<file path="src/rtl/cpu_pkg.sv">
// Shared types and constants for the instruction/data memory arbiter.
//   arb_state_t : arbiter FSM states
//   grant_t     : which requester owns the memory port
//   mem_cmd_t   : latched memory command presented on mem_*
//   pick_grant  : fixed-alternation choice between the two requesters
package cpu_pkg;

    localparam int unsigned TIMEOUT_DEFAULT = 255;
    localparam int unsigned WDT_W           = 16;

    typedef enum logic [1:0] {
        IDLE    = 2'd0,
        BUSY_IF = 2'd1,
        BUSY_D  = 2'd2
    } arb_state_t;

    typedef enum logic {
        IF = 1'b0,
        D  = 1'b1
    } grant_t;

    typedef struct packed {
        logic        we;
        logic [31:0] addr;
        logic [31:0] wdata;
        logic [3:0]  wstrb;
    } mem_cmd_t;

    // On contention the port that did not win last time gets the grant.
    function automatic grant_t pick_grant(input logic if_req, input logic d_req,
                                          input grant_t last);
        grant_t g;
        if (if_req && d_req) begin
            g = (last == IF) ? D : IF;
        end else if (if_req) begin
            g = IF;
        end else begin
            g = D;
        end
        return g;
    endfunction

endpackage

</file>
<file path="src/rtl/mem_arb_wdt.sv">
// Wait counter for an outstanding memory transaction.
//   clk, rst_n : clock, synchronous active-low reset
//   clr        : force the count to zero (held while the arbiter is idle)
//   en         : count one more cycle of waiting
//   expired    : count has reached TIMEOUT-1
module mem_arb_wdt
    import cpu_pkg::*;
#(
    parameter int unsigned TIMEOUT = TIMEOUT_DEFAULT
) (
    input  logic clk,
    input  logic rst_n,
    input  logic clr,
    input  logic en,
    output logic expired
);

    localparam logic [WDT_W-1:0] TC = WDT_W'(TIMEOUT - 1);

    logic [WDT_W-1:0] cnt;

    always_ff @(posedge clk) begin
        if (!rst_n) begin
            cnt <= '0;
        end else if (clr) begin
            cnt <= '0;
        end else if (en) begin
            cnt <= cnt + 1'b1;
        end
    end

    assign expired = (cnt == TC);

endmodule

</file>
<file path="src/rtl/mem_arb.sv">
// Two-port arbiter in front of a single memory port: instruction fetch (if_*)
// and data load/store (d_*). One transaction in flight at a time; a
// transaction that gets no mem_ack within TIMEOUT cycles is aborted with err.
//   clk, rst_n                               : clock, synchronous active-low reset
//   if_req/if_addr -> if_ack/if_rdata        : fetch port
//   d_req/d_we/d_addr/d_wdata/d_wstrb
//                   -> d_ack/d_rdata         : data port
//   err                                      : accompanies an ack that was a timeout
//   mem_req/mem_we/mem_addr/mem_wdata/mem_wstrb, mem_ack/mem_rdata : memory port
//
// state   | meaning
// IDLE    | no transaction; grant on any request
// BUSY_IF | fetch transaction outstanding on memory port
// BUSY_D  | data transaction outstanding on memory port
module mem_arb
    import cpu_pkg::*;
#(
    parameter int unsigned TIMEOUT = TIMEOUT_DEFAULT
) (
    input  logic        clk,
    input  logic        rst_n,

    input  logic        if_req,
    input  logic [31:0] if_addr,
    output logic        if_ack,
    output logic [31:0] if_rdata,

    input  logic        d_req,
    input  logic        d_we,
    input  logic [31:0] d_addr,
    input  logic [31:0] d_wdata,
    input  logic [3:0]  d_wstrb,
    output logic        d_ack,
    output logic [31:0] d_rdata,

    output logic        err,

    output logic        mem_req,
    output logic        mem_we,
    output logic [31:0] mem_addr,
    output logic [31:0] mem_wdata,
    output logic [3:0]  mem_wstrb,
    input  logic        mem_ack,
    input  logic [31:0] mem_rdata
);

    arb_state_t state, state_nxt;
    grant_t     last_grant, last_grant_nxt;
    mem_cmd_t   cmd_q, cmd_nxt;
    logic       mem_req_nxt;
    logic       wdt_clr, wdt_en, wdt_expired;
    logic       done;
    logic [31:0] rdata_out;

    mem_arb_wdt #(
        .TIMEOUT (TIMEOUT)
    ) u_wdt (
        .clk     (clk),
        .rst_n   (rst_n),
        .clr     (wdt_clr),
        .en      (wdt_en),
        .expired (wdt_expired)
    );

    always_ff @(posedge clk) begin
        if (!rst_n) begin
            state      <= IDLE;
            last_grant <= D;
            mem_req    <= 1'b0;
            cmd_q      <= '0;
        end else begin
            state      <= state_nxt;
            last_grant <= last_grant_nxt;
            mem_req    <= mem_req_nxt;
            cmd_q      <= cmd_nxt;
        end
    end

    always_comb begin
        state_nxt      = state;
        last_grant_nxt = last_grant;
        mem_req_nxt    = mem_req;
        cmd_nxt        = cmd_q;
        wdt_clr        = 1'b0;
        wdt_en         = 1'b0;
        done           = 1'b0;
        rdata_out      = 32'h0;
        if_ack         = 1'b0;
        d_ack          = 1'b0;
        if_rdata       = 32'h0;
        d_rdata        = 32'h0;
        err            = 1'b0;

        case (state)
            IDLE: begin
                // mem_ack here belongs to nothing and is deliberately ignored.
                wdt_clr = 1'b1;
                if (if_req || d_req) begin
                    mem_req_nxt = 1'b1;
                    if (pick_grant(if_req, d_req, last_grant) == IF) begin
                        state_nxt      = BUSY_IF;
                        last_grant_nxt = IF;
                        cmd_nxt.we     = 1'b0;
                        cmd_nxt.addr   = if_addr;
                        cmd_nxt.wdata  = 32'h0;
                        cmd_nxt.wstrb  = 4'h0;
                    end else begin
                        state_nxt      = BUSY_D;
                        last_grant_nxt = D;
                        cmd_nxt.we     = d_we;
                        cmd_nxt.addr   = d_addr;
                        cmd_nxt.wdata  = d_wdata;
                        cmd_nxt.wstrb  = d_wstrb;
                    end
                end
            end

            BUSY_IF, BUSY_D: begin
                wdt_en = ~mem_ack;
                // A real ack wins over a timeout landing in the same cycle.
                done   = mem_ack | wdt_expired;
                if (done) begin
                    state_nxt   = IDLE;
                    mem_req_nxt = 1'b0;
                    err         = ~mem_ack;
                    rdata_out   = mem_ack ? mem_rdata : 32'h0;
                    if (state == BUSY_IF) begin
                        if_ack   = 1'b1;
                        if_rdata = rdata_out;
                    end else begin
                        d_ack    = 1'b1;
                        d_rdata  = rdata_out;
                    end
                end
            end

            default: begin
                state_nxt   = IDLE;
                mem_req_nxt = 1'b0;
            end
        endcase
    end

    assign mem_we    = cmd_q.we;
    assign mem_addr  = cmd_q.addr;
    assign mem_wdata = cmd_q.wdata;
    assign mem_wstrb = cmd_q.wstrb;

endmodule

</file>
<file path="config.mk">
export PLATFORM = ihp-sg13g2
export DESIGN_NAME = mem_arb
export DESIGN_NICKNAME = d
export VERILOG_FILES = /design/src/rtl/cpu_pkg.sv /design/src/rtl/mem_arb_wdt.sv /design/src/rtl/mem_arb.sv
export SDC_FILE = /design/constraint.sdc
export NUM_CORES = 1
export LEC_CHECK = 0
export BUFFER_PORTS_ARGS = -buffer_cell sg13g2_buf_2
export CORE_MARGIN = 20
export CORE_UTILIZATION = 47
export DETAILED_ROUTE_END_ITERATION = 10
export GPL_ROUTABILITY_DRIVEN = 0
export PLACE_DENSITY_LB_ADDON = 0.2
export SYNTH_ARGS = -nofsm -noshare
export SYNTH_HDL_FRONTEND = slang
export SYNTH_SLANG_ARGS = --single-unit
</file>
<file path="constraint.sdc">
create_clock -name clk -period 2.07 [get_ports clk]
set_input_delay 0.3105 -clock clk [delete_from_list [all_inputs] [get_ports clk]]
set_output_delay 0.3105 -clock clk [all_outputs]
set_load 0.01 [all_outputs]
</file>
==> impl_metrics.toml, run 1 <==
[synthesis]
ys_ff_latch = 89
synth_compound_area_share_pct = 14.41
synth_most_common_cell = "nor2_1"
synth_comb_area_leader = "simple AND/OR/NAND/NOR gates"
synthesis.yosys.warnings = 1
synth_xor_area_share_pct = 3.168
gate_count_of_the_mapped_netlist = 480
synthDistinctLibCells = 26
proportion_of_synthesized_area_in_mux_cells_pct = 0
post_synth_and_or_nand_nor_area_fraction_pct = 21.94
post-synth-top-area-fraction_pct = 55.98
ys_top_cells_by_area = "dfrbpq_1 56%, nor2_1 12%, a22oi_1 9.6%"
synth_top_cell_by_area = "dfrbpq_1"
prevailing_post_synth_register_cell = "dfrbpq_1"
syn_avg_cell_area_um2 = 16.23
yosys-top-cells-count = "126 x nor2_1, 89 x dfrbpq_1, 70 x nand2_1"
synth.cell_area_um2 = 7791
ys_seq_area_share_pct = 55.98

[die]
die_area_um2 = 28480
dieHeight_um = 168.8
coreArea_um2 = 15990
initial_utilization_pct = 48.73
floorplan.die.width_um = 168.8
fp-row-count = 33
top_level_ports = 275
tapCellCount = 0

[global_routing]
grt_max_degree = 17
antenna_found_initial = 0
first_global_vias = 4725
grt_pass1_wl_mm = 33.31
grt_usage_pct = 10.36
grt-ovfl-total = 0

[sta]
timing_hold_violations_final = 0
worst_pin_slew_ns = 0.2831
fmax_mhz = 571.3
slew_viol_final = 0
period_needed_ns = 1.751
rsz0062_at_grt = "no"
setup_viol = 0
max_fanout_violation_count = 1
finalClockSkew_ns = 0.004621
max-slew-margin-rel_pct = 88.71
fin_crit_sh_pct = 84.57
timing.setup.tns_ns = 0

[critical_path]
path_class = "reg2out"
critical_path.max_fanout = 4
cp-startpoint = "u_wdt.cnt[3]"
cp.required_ns = 1.76
worst-endpoint-arrival_ns = 1.44
crit_path_end_kind = "output pin"
worstReg2RegStart = "state[1]"
rr_endpoint = "mem_wdata[4]"
worst-r2r-setup-slack_ns = 0.57
start_kind = "flip-flop"
ff2ff_path_depth = 7

[placement]
detailedPlacementHpwl_mm = 19.48
quantity_of_i_o_buffers_inserted_on_ports = 274

[final_layout]
antenna_cells = 0
finish.utilization_pct = 71.74
nets = 1019
area_growth_pct = 47.21
fraction_of_final_layout_cells_with_drive_strength_greater_than_1_pct = 33.52

[clocking]
clock_tree.root_cell = "buf_4"
ctsLongestPathBuffers = 2
clock_latency_ns = 0.33
tritoncts_clock_tree = "done"
post-cts-setup-buffer-count = 0
cts-hold-fix-buffers = 0
clk_transition_reported_paths_ns = 0.04
cts_made_buffers = 17
cts.repair.resized = 0
htree_levels = 4
number_of_sinks_driven_by_the_clock_tree = 89

[routing]
vias = 4573
detail_route.wl_per_cell_um = 25.59
postRouteAntennaNets = 0
vias_per_cell = 5.161
detailedRoute.firstPassIterationCount = 4
route.final.wire_length_mm = 22.68
remaining_drc_errors = 0
drtIter0Drc = 212

[status]
outcome = "complete, but fails checks"
violations = "fanout limit"

[hold_path]
holdPathStages = 3
hold_path_startpoint = "d_wdata[9]"
worstHoldEndpoint = "mem_wdata[9]"
hp-class = "in2reg"

[run]
max_cap_viol = 0

[power]
p_per_area_nw_per_um2 = 365.1
leakagePower_nw = 348.7
max-vdd-ir-drop_uv = 10670
## report_power, final
group,internal [W],total (W),switching [W]
Combinational,0.000268,0.000627,0.000360
Clock,0.000592,0.00102,0.000432
Sequential,0.00249,0.00253,0.0000452
## stage by stage
stage	power [W]	std cells	hold slack, ns	worst slack (ns)	instance area [µm²]
global route	0.004341	886	0.1219	0.1720	11470
CTS	0.004204	886	0.1412	0.3268	11470
detailed placement	0.003181	862	0.2864	0.5356	11040
finish	0.004187	886	0.1588	0.3195	11470
floorplan	0.002861	568	0.2988	0.9250	8430
global placement	0.003159	862	0.2814	0.5871	11040
## area by class of cell
| cell class | count | area [µm²] |
|---|---|---|
| inverter | 3 | 16.33 |
| tie | 89 | 645.9 |
| timing repair buffer | 333 | 2936 |
| multi-input combinational | 348 | 3081 |
| clock buffer | 17 | 391.9 |
| clock inverter | 7 | 38.10 |
| fill | 782 | 4518 |
| sequential | 89 | 4360 |
## how the worst max path moves through the flow
| stage | endpoint |
|---|---|
| 6_report | d_ack |
| 5_1_grt | d_ack |
| 4_1_cts | d_ack |
| 3_5_place_dp | mem_wdata[4] |
| 3_3_place_gp | mem_wdata[31] |
| 2_1_floorplan | d_ack |
## cell usage in the layout, fill, tap and decap left out, drive strengths merged, types with 2 or more instances in the layout
cell	Yosys	layout
nand2	70	70
o21ai	2	2
xnor2	5	5
nor2	126	126
tiehi	1	89
xor2	12	12
a21o	3	3
a22oi	69	69
nand4	6	6
or2	2	2
a21oi	35	35
and4	2	2
nor4	3	3
buf	39	350
inv	3	10
nand3	3	3
dfrbpq	89	89
nand2b	4	4
## sequential cells by signal, summed over array words and instances, names as in the netlist
signal,cells
mem_we,1
mem_wdata,32
u_wdt.cnt,16
last_grant,1
mem_addr,32
state,2
mem_wstrb,4
mem_req,1
## metal layers
metal,vias to the layer above,GRT usage [%],wire length [µm]
Metal5,-,0,0
Metal4,0,0,507
Metal3,90,16.88,10630
Metal2,2059,25.57,11540
Metal1,2424,-,-
## worst max-delay path: stages, from the launching register on
cell      delay, ns
dfrbpq_1       0.22
nand4_1        0.21
or4_1          0.24
nor2_1         0.13
nor2_1         0.08
nor2_1         0.10
buf_2          0.12
## kinds of logic (layout without fill, tap and decap cells)
| kind of cell | after synthesis | count (layout) |
|---|---|---|
| simple gates | 222 | 222 |
| compound gates | 109 | 109 |
| other cells | 1 | 89 |
| xor+xnor | 17 | 17 |
| buf+inv | 42 | 360 |
| flops | 89 | 89 |
(Power assumes the default switching activity.)
==> inputs of run 2 (changes only) <==
--- a/config.mk
+++ b/config.mk
@@ -7,7 +7,7 @@
 export LEC_CHECK = 0
 export BUFFER_PORTS_ARGS = -buffer_cell sg13g2_buf_2
 export CORE_MARGIN = 20
-export CORE_UTILIZATION = 47
+export CORE_UTILIZATION = 46
 export DETAILED_ROUTE_END_ITERATION = 10
 export GPL_ROUTABILITY_DRIVEN = 0
 export PLACE_DENSITY_LB_ADDON = 0.2
==> constraint.sdc (replaced) <==
create_clock -name clk -period 1.8 [get_ports clk]
set_input_delay 0.27 -clock clk [delete_from_list [all_inputs] [get_ports clk]]
set_output_delay 0.27 -clock clk [all_outputs]
set_load 0.01 [all_outputs]
==> run 2 against run 1 <==
Net effect: the run still ends with fanout limit unresolved; critical path type unchanged; critical endpoint unchanged; via count down 0.96%; final area shrank 0.27%; count of clock-buffer cells in the layout stayed put.
==> impl_metrics.toml, run 2 (synthesis results as in run 1) <==
[status]
outcome = "complete, but fails checks"
violations = "fanout limit"

[critical_path]
cp.required_ns = 1.53
crit_path_cell_trace = "nand4_1, or4_1, nor2_2, nor2_1, nor2_1, buf_2"
worst-r2r-setup-slack_ns = 0.36
worst-endpoint-arrival_ns = 1.39
worstReg2RegStart = "state[1]"
slowest_stage = "or4_1"
ff2ff_path_depth = 7
critical_path.most_common_cell = "nor2_1"
path_class = "reg2out"
rr_endpoint = "mem_wdata[14]"
crit_buf_inv = 1
critical_path.max_fanout = 5
critical_path.top_delay_family = "simple AND/OR/NAND/NOR gates"
crit_path_end_kind = "output pin"
slowest_delay_ns = 0.26
start_kind = "flip-flop"

[clocking]
htree_levels = 4
number_of_sinks_driven_by_the_clock_tree = 89
cts_made_buffers = 17
tritoncts_clock_tree = "done"
clock_tree.root_cell = "buf_4"
clk_transition_reported_paths_ns = 0.03
ctsLongestPathBuffers = 2
cts-hold-fix-buffers = 0
clock_latency_ns = 0.33

[die]
top_level_ports = 275
initial_utilization_pct = 48.19
coreArea_um2 = 16170
fp-row-count = 33
dieHeight_um = 170.1
die_area_um2 = 28950
tapCellCount = 0
floorplan.die.width_um = 170.1

[final_layout]
mostFrequentLayoutCells = "275 x buf_2, 125 x nor2_1, 89 x dfrbpq_1, 89 x tiehi, 70 x nand2_1"
antenna_cells = 0
final_common_cell = "buf_2"
finalNonFillerCells = 884
nets = 1017
fraction_of_final_layout_cells_with_drive_strength_greater_than_1_pct = 33.37
area_growth_pct = 46.81
finish.utilization_pct = 70.75

[sta]
fin_crit_sh_pct = 92.27
max-slew-margin-rel_pct = 86.83
setup_viol = 0
fmax_mhz = 602.1
worst_pin_slew_ns = 0.3301
rsz0062_at_grt = "no"
timing.final.ws_setup_ns = 0.1392
timing_hold_violations_final = 0
max_fanout_violation_count = 1
period_needed_ns = 1.661
slew_viol_final = 0
holdWs_ns = 0.1219
timing.setup.tns_ns = 0
finalClockSkew_ns = 0.004023

[placement]
preCtsSetupSlack_ns = 0.3541
detailedPlacementHpwl_mm = 19.81
quantity_of_i_o_buffers_inserted_on_ports = 274
dp.cells = 859

[routing]
vias_per_cell = 5.123
remaining_drc_errors = 0
vias = 4529
drtIter0Drc = 193
postRouteAntennaNets = 0
detail_route.wl_per_cell_um = 26.06
route.final.wire_length_mm = 23.04
detailedRoute.firstPassIterationCount = 5

[run]
max_cap_viol = 0

[global_routing]
first_global_vias = 4730
grt_max_degree = 17
grt_usage_pct = 10.35
antenna_found_initial = 0
grt-ovfl-total = 0
grt_pass1_wl_mm = 33.48

[hold_path]
worstHoldEndpoint = "mem_wdata[16]"
hp-class = "in2reg"
hold_path_startpoint = "d_wdata[16]"
holdPathStages = 3

[power]
p_per_area_nw_per_um2 = 419.8
leakagePower_nw = 355.3
max-vdd-ir-drop_uv = 9544
[run 2: cell types whose count changed in the layout (fill, tap and decap cells not counted), sizes merged]
cell and change:
buf -2
[run 2: power by group]
part	switching, W	internal, W
clock network	0.000489	0.000681
registers	0.0000504	0.00286
logic	0.000419	0.000299
[run 2: how the worst max path moves through the flow]
stage,to,cells past startpoint,slack (ns),start
after floorplan,d_ack,5,0.70,u_wdt.cnt[3]
after global placement,mem_wdata[18],8,0.41,d_req
after detailed placement,mem_addr[0],8,0.35,d_req
after CTS,d_ack,6,0.06,u_wdt.cnt[2]
after global routing,d_ack,6,0.006,u_wdt.cnt[2]
final,d_ack,6,0.14,u_wdt.cnt[2]
[run 2: area by class of cell]
class,count,area (µm²)
tie,89,645.9
fill,831,4728
inverter,3,16.33
sequential,89,4360
timing repair buffer,331,2901
multi-input combinational,348,3084
clock inverter,7,38.10
clock buffer,17,391.9
[run 2: per-stage QoR]
stage	total power [W]	cell area, µm²
after floorplan	0.003290	8430
after global placement	0.003626	11000
after detailed placement	0.003652	11000
after CTS	0.004825	11430
after global routing	0.004985	11440
final	0.004802	11440
[run 2: tightest hold or removal path: stages]
cell     delay, ns
buf_2         0.06
a22oi_1       0.06
nor2_1        0.03
[run 2: per-layer routing]
| metal | wire (µm) | track usage (%) | vias to the layer above |
|---|---|---|---|
| Metal5 | 47 | 0 | - |
| Metal4 | 501 | 0.3179 | 8 |
| Metal3 | 10900 | 16.92 | 74 |
| Metal2 | 11590 | 25.13 | 2024 |
| Metal1 | - | - | 2423 |
[run 2: what timing repair did]
action	CTS	global route
setup endpoints to repair	0	3
resized for setup	0	1
hold endpoints to repair	0	0
setup buffers	0	1
